$ cat config.mk
export PLATFORM = asap7
export DESIGN_NAME = sram_controller
export DESIGN_NICKNAME = d
export VERILOG_FILES = /design/src/rtl/sram_controller.sv
export SDC_FILE = /design/constraint.sdc
export NUM_CORES = 1
export LEC_CHECK = 0
export ABC_AREA = 1
export BUFFER_PORTS_ARGS = -buffer_cell BUFx2_ASAP7_75t_R
export CORE_MARGIN = 1
export CORE_UTILIZATION = 32
export CORNER = WC
export DETAILED_ROUTE_END_ITERATION = 6
export SYNTH_ARGS = -nofsm -noshare
export SYNTH_HDL_FRONTEND = slang
export SYNTH_SLANG_ARGS = --single-unit
$ cat constraint.sdc
# times in ps, capacitances in fF
create_clock -name clk -period 320 [get_ports clk]
set_input_delay 64 -clock clk [delete_from_list [all_inputs] [get_ports clk]]
set_output_delay 64 -clock clk [all_outputs]
set_load 1 [all_outputs]
$ cat src/rtl/sram_controller.sv
// Splits 32-bit MEM-stage loads/stores into two 16-bit SRAM accesses (low half first),
// holding ready low until the whole word has been transferred.
module sram_controller #(
   parameter int unsigned SRAM_WAIT = 1,
   parameter int unsigned ADDR_BASE = 1024
) (
   input  logic        clk,
   input  logic        rst,
   input  logic        wr_en,
   input  logic        rd_en,
   input  logic [31:0] address,
   input  logic [31:0] write_data,
   output logic [31:0] read_data,
   output logic        ready,
   output logic [17:0] sram_addr,
   output logic [15:0] sram_dq_out,
   input  logic [15:0] sram_dq_in,
   output logic        sram_dq_oe,
   output logic        sram_we_n
);

   localparam int unsigned CntW = (SRAM_WAIT > 0) ? $clog2(SRAM_WAIT + 1) : 1;
   localparam logic [CntW-1:0] CntLast = CntW'(SRAM_WAIT);

   typedef enum logic [1:0] {StIdle, StLo, StHi, StDone} state_e;

   state_e          state_q, state_d;
   logic [CntW-1:0] wait_q, wait_d;
   logic            op_wr_q, op_wr_d;
   logic [16:0]     word_q, word_d;
   logic [31:0]     wdata_q, wdata_d;
   logic [15:0]     lo_buf_q, lo_buf_d;
   logic [31:0]     read_data_q, read_data_d;
   logic [17:0]     addr_q, addr_d;
   logic [15:0]     dq_out_q, dq_out_d;
   logic            oe_q, oe_d;
   logic            we_n_q, we_n_d;

   logic        req;
   logic        last;
   logic [16:0] word_in;

   assign req     = rd_en | wr_en;
   assign last    = (wait_q == CntLast);
   assign word_in = 17'((address - ADDR_BASE) >> 2);

   // SRAM pins are registered from next-state so they are valid for the whole phase.
   always_comb begin
      state_d     = state_q;
      wait_d      = wait_q;
      op_wr_d     = op_wr_q;
      word_d      = word_q;
      wdata_d     = wdata_q;
      lo_buf_d    = lo_buf_q;
      read_data_d = read_data_q;
      addr_d      = addr_q;
      dq_out_d    = dq_out_q;
      oe_d        = 1'b0;
      we_n_d      = 1'b1;
      ready       = 1'b0;

      unique case (state_q)
         StIdle: begin
            ready = ~req;
            if (req) begin
               state_d = StLo;
               wait_d  = '0;
               op_wr_d = wr_en;
               word_d  = word_in;
               wdata_d = write_data;
               addr_d  = {word_in, 1'b0};
               if (wr_en) begin
                  dq_out_d = write_data[15:0];
                  oe_d     = 1'b1;
                  we_n_d   = 1'b0;
               end
            end
         end
         StLo: begin
            oe_d   = op_wr_q;
            we_n_d = ~op_wr_q;
            if (last) begin
               state_d = StHi;
               wait_d  = '0;
               addr_d  = {word_q, 1'b1};
               if (op_wr_q) dq_out_d = wdata_q[31:16];
               else         lo_buf_d = sram_dq_in;
            end else begin
               wait_d = wait_q + CntW'(1);
            end
         end
         StHi: begin
            if (last) begin
               state_d = StDone;
               if (!op_wr_q) read_data_d = {sram_dq_in, lo_buf_q};
            end else begin
               wait_d = wait_q + CntW'(1);
               oe_d   = op_wr_q;
               we_n_d = ~op_wr_q;
            end
         end
         StDone: begin
            ready   = 1'b1;
            state_d = StIdle;
         end
         default: state_d = StIdle;
      endcase
   end

   always_ff @(posedge clk) begin
      if (rst) begin
         state_q     <= StIdle;
         wait_q      <= '0;
         op_wr_q     <= 1'b0;
         word_q      <= '0;
         wdata_q     <= '0;
         lo_buf_q    <= '0;
         read_data_q <= '0;
         addr_q      <= '0;
         dq_out_q    <= '0;
         oe_q        <= 1'b0;
         we_n_q      <= 1'b1;
      end else begin
         state_q     <= state_d;
         wait_q      <= wait_d;
         op_wr_q     <= op_wr_d;
         word_q      <= word_d;
         wdata_q     <= wdata_d;
         lo_buf_q    <= lo_buf_d;
         read_data_q <= read_data_d;
         addr_q      <= addr_d;
         dq_out_q    <= dq_out_d;
         oe_q        <= oe_d;
         we_n_q      <= we_n_d;
      end
   end

   assign read_data   = read_data_q;
   assign sram_addr   = addr_q;
   assign sram_dq_out = dq_out_q;
   assign sram_dq_oe  = oe_q;
   assign sram_we_n   = we_n_q;

endmodule

==> results of run 1 <==
-- kinds of logic (layout without fill, tap and decap cells) --
family / after synthesis / after routing / share of synthesized area [%]
AO/OA/AOI/OAI: 220 / 220 / 30.4
XOR/XNOR: 3 / 3 / 0.571
buffers and inverters: 148 / 489 / 10.4
flip-flops: 121 / 121 / 41.9
AND/OR/NAND/NOR: 154 / 157 / 16.7
-- flip-flops by register name, summed over array words and instances (netlist names) --
register,count
sram_dq_oe,1
wdata_q,16
word_q,17
sram_dq_out,16
read_data,32
last,1
state_q,2
op_wr_q,1
sram_addr,18
lo_buf_q,16
sram_we_n,1
-- report_power, final --
| group | total, uW | switching, uW | internal [uW] | leakage [uW] |
|---|---|---|---|---|
| sequential | 426 | 20.3 | 405 | 0.328 |
| clock | 463 | 172 | 291 | 0.129 |
| combinational | 308 | 143 | 164 | 1.29 |
-- stage by stage --
step                      TNS (ps)  util, %
after detailed placement     -4156     38.9
final                        -9051     48.2
after global routing        -11308     48.2
after floorplan              -3456        -
after CTS                    -8424     46.1
after global placement       -3943     38.9
-- cell usage after synthesis, types with 4 or more instances --
cell / instances
OA21x2_ASAP7_75t_R: 47
AOI211x1_ASAP7_75t_R: 33
AOI21x1_ASAP7_75t_R: 66
BUFx6f_ASAP7_75t_R: 6
BUFx3_ASAP7_75t_R: 13
DFFHQNx1_ASAP7_75t_R: 121
NOR2x2_ASAP7_75t_R: 4
OAI21x1_ASAP7_75t_R: 28
AO21x1_ASAP7_75t_R: 45
INVx1_ASAP7_75t_R: 103
BUFx2_ASAP7_75t_R: 15
AND2x2_ASAP7_75t_R: 41
NAND2x1_ASAP7_75t_R: 10
NOR2x1_ASAP7_75t_R: 89
-- worst max-delay path by stage --
stage | startpoint | depth (start not counted) | slack [ps] | to
final | state_q[1] | 6 | -114 | ready
after CTS | state_q[0] | 7 | -113 | ready
after global placement | state_q[1] | 6 | -53 | lo_buf_q[7]
after detailed placement | state_q[1] | 7 | -58 | sram_dq_out[3]
after floorplan | state_q[0] | 6 | -42 | op_wr_q
after global routing | state_q[0] | 7 | -131 | ready
-- repair_timing --
item / 4_1_cts / 5_1_grt
setup buffers: 46 / 28
resized for setup: 121 / 52
pin swaps: 21 / 9
cloned: 16 / 1
setup endpoints to repair: 171 / 190
hold buffers: 47 / 27
endpoints found under the hold margin: 53 / 27
-- metal layers --
| metal | track usage, % | wire [um] | vias up |
|---|---|---|---|
| M2 | 16.7 | 831 | 3321 |
| M6 | 0 | 0 | 0 |
| M3 | 12.8 | 885 | 240 |
| M4 | 2.57 | 126 | 89 |
| M5 | 2.20 | 75 | 2 |
| M7 | 0 | 0 | - |
| M1 | - | - | 2726 |
-- worst max-delay path: cells and delay by family (launching register included) --
kind,cells,cell delay (ps)
buf+inv,4,103
flops,1,105
simple gates,2,37
-- area by class of cell --
type | count | area [um^2] | area share [%]
clock buffers | 22 | 5.23 | 4.22
clock inverters | 10 | 1.49 | 1.20
well taps | 118 | 3.44 | 2.77
inverters | 108 | 5.25 | 4.23
multi-input cells | 380 | 42.1 | 33.9
flip-flops and latches | 121 | 35.3 | 28.5
repair buffers | 347 | 31.1 | 25.0
repair inverters | 2 | 0.190 | 0.153
==> impl_metrics.csv, run 1 <==
group,metric,value,unit
outcome,failed_checks,"negative setup slack",
worst_setup_path,worst_path_largest_cell_delay,105,ps
layout,fillerInstances,1253,
layout,layout_area_growth_over_synthesis,47.2,%
layout,layout.nets,1061,
clock_tree,numClockSinks,121,
drt,detail_route.wirelength,1920,um
synth,synth_top_cell_by_area,"DFFHQNx1_ASAP7_75t_R",
sta,layout_worst_path_cycle_share,136,%
hold_path,holdCritPathClass,"in -> reg",
floorplanning,start_util,32.8,%
synth,post_synth_inst_count,646,
place,preCtsSetupSlack,-57.9,ps
sta,fin_skew,9.41,ps
worst_setup_path,kind_of_capture_point_of_the_worst_setup_path,"output port",
sta,slew_headroom,44.7,%
power_and_ir_drop,power.ir.vdd_worst,3.49,mV
synth,synth_fp_nets,730,
sta,final_max_slew_viol_count,0,
sta,pnr_worst_setup_slack,-114,ps
clock_tree,clock-root-buffer,"BUFx4_ASAP7_75t_R",
layout,layout.cells.most_common,"BUFx2_ASAP7_75t_R",
layout,stdcell_area,124,um^2
worst_setup_path,rr_startpoint,"state_q[0]",
sta,setup_violations,127,
power_and_ir_drop,powerDensity,9650,nW/um^2
power_and_ir_drop,power,1200,uW
worst_setup_path,cp_slowest_cell,"DFFHQNx2_ASAP7_75t_R",
global_route,overflow,0,
worst_setup_path,crit_top_cell,"BUFx6f_ASAP7_75t_R",
layout,final-instance-count-excl-fill,1108,
drt,drt_iter0_markers,60,
clock_tree,clk_transition_reported_paths,23,ps
drt,drcViolationCount,0,
synth,synthesis.area,84.2,um^2
drt,via_count,6378,
place,globalplace.congestion,0.516,
global_route,grt_start_max_net_pins,46,
worst_setup_path,crit-reg2reg-capture,"read_data[7]",
floorplanning,die_area,332,um^2
synth,yosys_warning_count,1,
synth,syn-mean-instance-area,0.130,um^2
drt,antenna_viol_nets_final,0,
hold_path,origin_of_the_worst_min_delay_path,"write_data[10]",
place,place_area,100,um^2
clock_tree,cts_made_buffers,17,
layout,antenna-diode-count,0,
worst_setup_path,critical_path.cell_chain,"BUFx6f > INVx4 > BUFx6f > NAND2x2 > NAND2x2 > BUFx6f",
floorplanning,fp.dieW,18.2,um
layout,layout_common_cells,"BUFx2_ASAP7_75t_R (218), DFFHQNx1_ASAP7_75t_R (120), INVx1_ASAP7_75t_R (86)",
synth,ys_seq_area_share,41.9,%
worst_setup_path,r2r.worst_path.cells,10,
sta,rsz_0062_raised_after_global_routing,"yes",
synth,yosysUniqueCellTypes,28,
drt,first_pass_iters,3,
floorplanning,design.core.area,257,um^2
hold_path,hold_critical_path_endpoint,"sram_dq_out[10]",
hold_path,hold-path-cell-count,4,
global_route,grt_first_pass_wirelength,2960,um
clock_tree,tritoncts,"built",
synth,asyncSetResetFlopFracSynth,0,%
floorplanning,top_level_ports,153,
drt,viasPerCell,5.76,
outcome,status,"finished with violations",
worst_setup_path,timing.critical_path.from_type,"flop",
sta,maxClockFrequency,2.30,GHz
synth,most_frequently_used_flop_master_after_synthesis,"DFFHQNx1_ASAP7_75t_R",
worst_setup_path,critical_path_arrival,370,ps
sta,timing_hold_violations_final,0,
sta,layout_min_cycle_time,434,ps
place,hpwlAfterDp,1210,um
worst_setup_path,critPathKind,"reg -> out",
clock_tree,clock_latency,125,ps
global_route,global_route.usage.total,6.97,%
global_route,vias_in_the_first_global_route,6146,
floorplanning,placement_rows,59,
sta,max_slew.worst_pin.slew,177,ps
drt,wl_per_cell,1.73,um
floorplanning,die_height,18.2,um
sta,finalHoldWorstSlack,3.94,ps
clock_tree,htree_levels,4,
worst_setup_path,cp_max_fo,2,
worst_setup_path,regToRegSetupSlack,-102,ps
layout,final_layout_size_suffix_gt1_share,53.3,%
power_and_ir_drop,p_leak,1.75,uW
clock_tree,max-clock-path-buffers,2,
synth,synthDominantCellAreaShare,41.9,%
worst_setup_path,crit_required,256,ps
run,max_cap_viols,0,
synth,synthTopCellsByArea,"DFFHQNx1_ASAP7_75t_R (42%), NOR2x1_ASAP7_75t_R (9.2%), AOI21x1_ASAP7_75t_R (9.1%), AOI211x1_ASAP7_75t_R (6.9%), OA21x2_ASAP7_75t_R (5.7%)",
place,placedCellCount,912,
synth,ys_ff_latch,121,
place,buffer_ports.inserted,137,
(Power assumes the default switching activity.)
==> run 2, diff against run 1 <==
==> constraint.sdc (replaced) <==
# times in ps, capacitances in fF
create_clock -name clk -period 400 [get_ports clk]
set_input_delay 80 -clock clk [delete_from_list [all_inputs] [get_ports clk]]
set_output_delay 80 -clock clk [all_outputs]
set_load 1 [all_outputs]
==> run 2 against run 1 <==
Compared with the run above: the run still ends with negative setup slack unresolved; design area is 13% lower; final cell count shrank 12%; sequential power is 20% lower; global-route usage is 0.69 points lower; critical path depth decreased by 1; die area stayed put; largest power group unchanged.
==> impl_metrics.csv, run 2 (synthesis gave the netlist of run 1 again) <==
group,metric,value,unit
hold_path,hold-path-cell-count,3,
sta,layout_worst_path_cycle_share,107,%
clock_tree,clock-root-buffer,"BUFx4_ASAP7_75t_R",
sta,timing_hold_violations_final,0,
worst_setup_path,timing.critical_path.from_type,"flop",
global_route,grt_first_pass_wirelength,2670,um
place,hpwlAfterDp,1200,um
worst_setup_path,kind_of_capture_point_of_the_worst_setup_path,"output port",
outcome,failed_checks,"negative setup slack",
layout,layout_common_cells,"BUFx2_ASAP7_75t_R (190), DFFHQNx1_ASAP7_75t_R (120), INVx1_ASAP7_75t_R (101)",
clock_tree,cts_made_buffers,17,
power_and_ir_drop,sequentialPowerShare,37.7,%
power_and_ir_drop,power.ir.vdd_worst,2.97,mV
sta,layout_min_cycle_time,429,ps
drt,via_count,5725,
sta,slew_headroom,33.5,%
hold_path,hold_critical_path_endpoint,"word_q[8]",
layout,largest_register_ff_count,32,
power_and_ir_drop,comb_power_share,21.1,%
place,globalplace.congestion,0.518,
clock_tree,max-clock-path-buffers,2,
worst_setup_path,critical_path_arrival,349,ps
power_and_ir_drop,switch_pwr,242,uW
hold_path,origin_of_the_worst_min_delay_path,"address[10]",
drt,antenna_viol_nets_final,0,
run,max_cap_viols,0,
power_and_ir_drop,p_clk_share,41.2,%
floorplanning,start_util,32.8,%
sta,fin_skew,7.22,ps
clock_tree,clock_latency,122,ps
sta,pnr_worst_setup_slack,-28.8,ps
sta,setup_violations,1,
place,buffer_ports.inserted,137,
sta,maxClockFrequency,2.33,GHz
drt,first_pass_iters,3,
drt,detail_route.wirelength,1690,um
floorplanning,die_height,18.2,um
sta,rsz_0062_raised_after_global_routing,"yes",
drt,wl_per_cell,1.74,um
layout,layout.cells.most_common,"BUFx2_ASAP7_75t_R",
floorplanning,fp.dieW,18.2,um
hold_path,holdCritPathClass,"in -> reg",
global_route,grt_start_max_net_pins,49,
worst_setup_path,critPathKind,"reg -> out",
power_and_ir_drop,p_leak,1.34,uW
power_and_ir_drop,cellInternalPower,660,uW
floorplanning,placement_rows,59,
layout,layout.nets,923,
worst_setup_path,rr_startpoint,"state_q[0]",
outcome,status,"finished with violations",
global_route,global_route.usage.total,6.28,%
clock_tree,tritoncts,"built",
power_and_ir_drop,p_sw_share,26.8,%
worst_setup_path,crit-reg2reg-capture,"read_data[5]",
drt,drcViolationCount,0,
layout,final_design_utilization,41.9,%
layout,final-instance-count-excl-fill,970,
worst_setup_path,regToRegSetupSlack,6,ps
drt,drt_iter0_markers,80,
layout,final_layout_size_suffix_gt1_share,42.0,%
layout,fillerInstances,1310,
clock_tree,numClockSinks,121,
worst_setup_path,r2r.worst_path.cells,8,
global_route,overflow,0,
worst_setup_path,cp_max_fo,3,
sta,max_slew.worst_pin.slew,213,ps
worst_setup_path,crit_required,320,ps
place,placedCellCount,883,
clock_tree,clk_transition_reported_paths,22,ps
drt,viasPerCell,5.90,
floorplanning,design.core.area,257,um^2
floorplanning,top_level_ports,153,
layout,antenna-diode-count,0,
global_route,vias_in_the_first_global_route,5669,
sta,final_max_slew_viol_count,0,
layout,layout_area_growth_over_synthesis,27.9,%
floorplanning,die_area,332,um^2
clock_tree,htree_levels,4,
power_and_ir_drop,powerDensity,8390,nW/um^2
run 2: cell count changes in the layout (fill, tap and decap cells not counted), moves of 3 or more:
cell                 previous run  this run
BUFx10_ASAP7_75t_R             16        20
NAND2x2_ASAP7_75t_R             9         6
NOR2x1_ASAP7_75t_R             74        89
BUFx6f_ASAP7_75t_R             37        10
INVx3_ASAP7_75t_R               3         6
BUFx2_ASAP7_75t_R             218       190
INVx2_ASAP7_75t_R              17         2
BUFx12f_ASAP7_75t_R             9         1
BUFx3_ASAP7_75t_R              77         5
INVx1_ASAP7_75t_R              86       101
NOR2x2_ASAP7_75t_R             21         4
run 2: area by class of cell:
cell class	count	area (um^2)	share of cell area, %
clock buffer	24	5.64	5.24
clock inverter	8	0.744	0.690
inverter	108	4.99	4.63
multi-input combinational	377	40.5	37.6
sequential	121	35.3	32.8
tap	118	3.44	3.19
timing repair buffer	214	17.1	15.9
run 2: worst max-delay path by stage:
stage | start | depth (start not counted) | to
6_report | state_q[1] | 5 | ready
3_5_place_dp | state_q[0] | 8 | sram_addr[13]
5_1_grt | state_q[0] | 5 | ready
2_1_floorplan | state_q[1] | 8 | sram_addr[12]
3_3_place_gp | state_q[0] | 6 | read_data[18]
4_1_cts | state_q[0] | 5 | ready
run 2: worst max-delay path, cell delays in order, from the launching register on:
cell	delay, ps
DFFHQNx1_ASAP7_75t_R	92
BUFx2_ASAP7_75t_R	46
INVx3_ASAP7_75t_R	20
NAND2x2_ASAP7_75t_R	18
NAND2x2_ASAP7_75t_R	22
BUFx3_ASAP7_75t_R	28
run 2: routing by layer:
layer | vias to the layer above | GRT usage [%] | wire length, um
M6 | 0 | 0 | 0
M3 | 205 | 11.3 | 752
M1 | 2447 | - | -
M4 | 95 | 2.56 | 115
M7 | - | 0 | 0
M2 | 2978 | 14.9 | 741
M5 | 0 | 2.27 | 79
run 2: what timing repair did:
item | 4_1_cts | 5_1_grt
pin swaps | 4 | 4
hold endpoints to repair | 40 | 0
cloned | 0 | 2
hold buffers | 40 | 0
resized for setup | 12 | 16
endpoints found under the setup margin | 1 | 59
setup buffers | 6 | 7
run 2: power groups by stage:
stage	clock [uW]	sequential, uW	combinational, uW
4_1_cts	378	341	190
3_5_place_dp	0	351	180
5_1_grt	389	342	203
3_3_place_gp	0	351	180
2_1_floorplan	0	349	139
6_report	372	341	191
run 2: stage by stage:
stage	TNS [ps]	setup WS (ps)	area (um^2)	power [uW]	hold slack, ps
finish	-28.8	-28.8	108	904	11.4
global route	-46.9	-45.9	108	934	5.15
detailed placement	0	15.3	96.3	531	78.2
CTS	-54.9	-36.7	106	909	6.18
floorplan	0	30.8	84.2	489	74.1
global placement	0	14.5	96.3	530	77.4
==> run 3, diff against run 2 <==
--- a/config.mk
+++ b/config.mk
@@ -8,7 +8,7 @@
 export ABC_AREA = 1
 export BUFFER_PORTS_ARGS = -buffer_cell BUFx2_ASAP7_75t_R
 export CORE_MARGIN = 1
-export CORE_UTILIZATION = 32
+export CORE_UTILIZATION = 35
 export CORNER = WC
 export DETAILED_ROUTE_END_ITERATION = 6
 export SYNTH_ARGS = -nofsm -noshare
==> run 3 against run 2 <==
Compared with the run above: the flow still finishes with violations (negative setup slack); count of clock-buffer cells in the layout increased by 4; core utilization rose by 2.8 points; sequential share of layout area rose by 0.48 points; final cell count down 0.82%.
==> impl_metrics.csv, run 3 (synthesis gave the netlist of run 1 again) <==
group,metric,value,unit
outcome,failed_checks,"negative setup slack",
floorplanning,top_level_ports,153,
layout,layout_area_growth_over_synthesis,26.1,%
floorplanning,fp.dieW,17.5,um
place,globalplace.congestion,0.525,
layout,layout.cells.most_common,"BUFx2_ASAP7_75t_R",
global_route,grt_start_max_net_pins,44,
power_and_ir_drop,power.ir.vdd_worst,2.65,mV
clock_tree,htree_levels,4,
clock_tree,tritoncts,"built",
sta,maxClockFrequency,2.32,GHz
floorplanning,die_height,17.5,um
global_route,grt_first_pass_wirelength,2630,um
worst_setup_path,cp_max_fo,3,
drt,viasPerCell,5.86,
hold_path,holdCritPathClass,"in -> reg",
sta,layout_worst_path_cycle_share,108,%
worst_setup_path,critical_path_arrival,351,ps
power_and_ir_drop,p_leak,1.31,uW
floorplanning,start_util,35.4,%
sta,rsz_0062_raised_after_global_routing,"yes",
drt,wl_per_cell,1.69,um
worst_setup_path,r2r.worst_path.cells,7,
sta,pnr_worst_setup_slack,-31.2,ps
worst_setup_path,kind_of_capture_point_of_the_worst_setup_path,"output port",
global_route,vias_in_the_first_global_route,5545,
layout,final_layout_size_suffix_gt1_share,41.3,%
place,hpwlAfterDp,1220,um
sta,fin_skew,8.26,ps
floorplanning,placement_rows,57,
hold_path,hold-path-cell-count,3,
layout,stdcell_area,106,um^2
floorplanning,die_area,307,um^2
global_route,overflow,0,
outcome,status,"finished with violations",
drt,drt_iter0_markers,106,
layout,layout_common_cells,"BUFx2_ASAP7_75t_R (191), DFFHQNx1_ASAP7_75t_R (120), INVx1_ASAP7_75t_R (101)",
clock_tree,cts_made_buffers,17,
clock_tree,clock_latency,122,ps
worst_setup_path,timing.critical_path.from_type,"flop",
worst_setup_path,crit_required,320,ps
sta,setup_violations,1,
layout,largest_register_ff_count,32,
drt,drcViolationCount,0,
drt,via_count,5642,
sta,final_max_slew_viol_count,0,
drt,antenna_viol_nets_final,0,
place,buffer_ports.inserted,137,
global_route,global_route.usage.total,6.66,%
clock_tree,max-clock-path-buffers,2,
sta,timing_hold_violations_final,0,
layout,fillerInstances,1210,
clock_tree,numClockSinks,121,
layout,antenna-diode-count,0,
sta,layout_min_cycle_time,431,ps
sta,max_slew.worst_pin.slew,152,ps
place,place_area,96.2,um^2
clock_tree,clock-root-buffer,"BUFx4_ASAP7_75t_R",
drt,detail_route.wirelength,1630,um
run,max_cap_viols,0,
place,preCtsSetupSlack,2.39,ps
clock_tree,clk_transition_reported_paths,21,ps
layout,area_taken_by_multi_input_logic_gates,40.2,um^2
layout,layout.area.seq,35.3,um^2
worst_setup_path,critPathKind,"reg -> out",
layout,layout.nets,919,
power_and_ir_drop,powerDensity,8350,nW/um^2
floorplanning,design.core.area,238,um^2
sta,slew_headroom,52.4,%
drt,first_pass_iters,3,
[run 3: cell count changes in the layout (fill, tap and decap cells not counted), sizes merged]
cell	before	now
INV	116	112
[run 3: worst max-delay path, cell delays in order, from the launching register on]
cell and delay, ps:
DFFHQNx2_ASAP7_75t_R 111, NAND2x2_ASAP7_75t_R 29, INVx2_ASAP7_75t_R 16, NAND2x1_ASAP7_75t_R 22, NAND2x1_ASAP7_75t_R 21, BUFx3_ASAP7_75t_R 31
[run 3: stage by stage]
stage	instances	hold WS (ps)	total power [uW]	TNS, ps	utilization (%)
4_1_cts	956	0.0222	895	-39.2	44.4
3_3_place_gp	883	78.3	528	0	40.5
6_report	962	6.16	887	-31.2	44.7
5_1_grt	962	1.79	916	-51.6	44.7
2_1_floorplan	646	74.1	489	0	-
3_5_place_dp	883	78.9	528	0	40.5
[run 3: power breakdown]
part	switching [uW]	internal [uW]
Sequential	16.2	325
Combinational	95.9	86.5
Clock	119	243
[run 3: path summary, 6_finish.rpt]
| kind | start | to | slack [ps] |
|---|---|---|---|
| worst max-delay path | state_q[0] | ready | -31 |
| worst min-delay path | sram_dq_in[10] | read_data[26] | 6 |
| worst max register to register | state_q[1] | sram_addr[8] | 19 |
| worst min register to register | word_q[9] | word_q[9] | 78 |
[run 3: layout make-up]
type,count,share of cell area (%)
Clock buffer,28,5.52
Clock inverter,4,0.343
Inverter,108,4.64
Multi-Input combinational cell,377,37.8
Sequential cell,121,33.2
Tap cell,114,3.13
Timing Repair Buffer,210,15.3
[run 3: per-layer routing]
| metal | up-vias | global-route usage, % | wire length (um) |
|---|---|---|---|
| M2 | 2890 | 15.2 | 702 |
| M6 | 0 | 0 | 0 |
| M7 | - | 0 | 0 |
| M4 | 97 | 2.63 | 113 |
| M3 | 216 | 12.5 | 737 |
| M1 | 2439 | - | - |
| M5 | 0 | 2.48 | 76 |
[run 3: repair_timing]
action	4_1_cts	5_1_grt
pin swaps	2	3
setup endpoints to repair	9	38
setup buffers	4	4
endpoints found under the hold margin	37	2
resized for setup	7	6
hold buffers	37	2
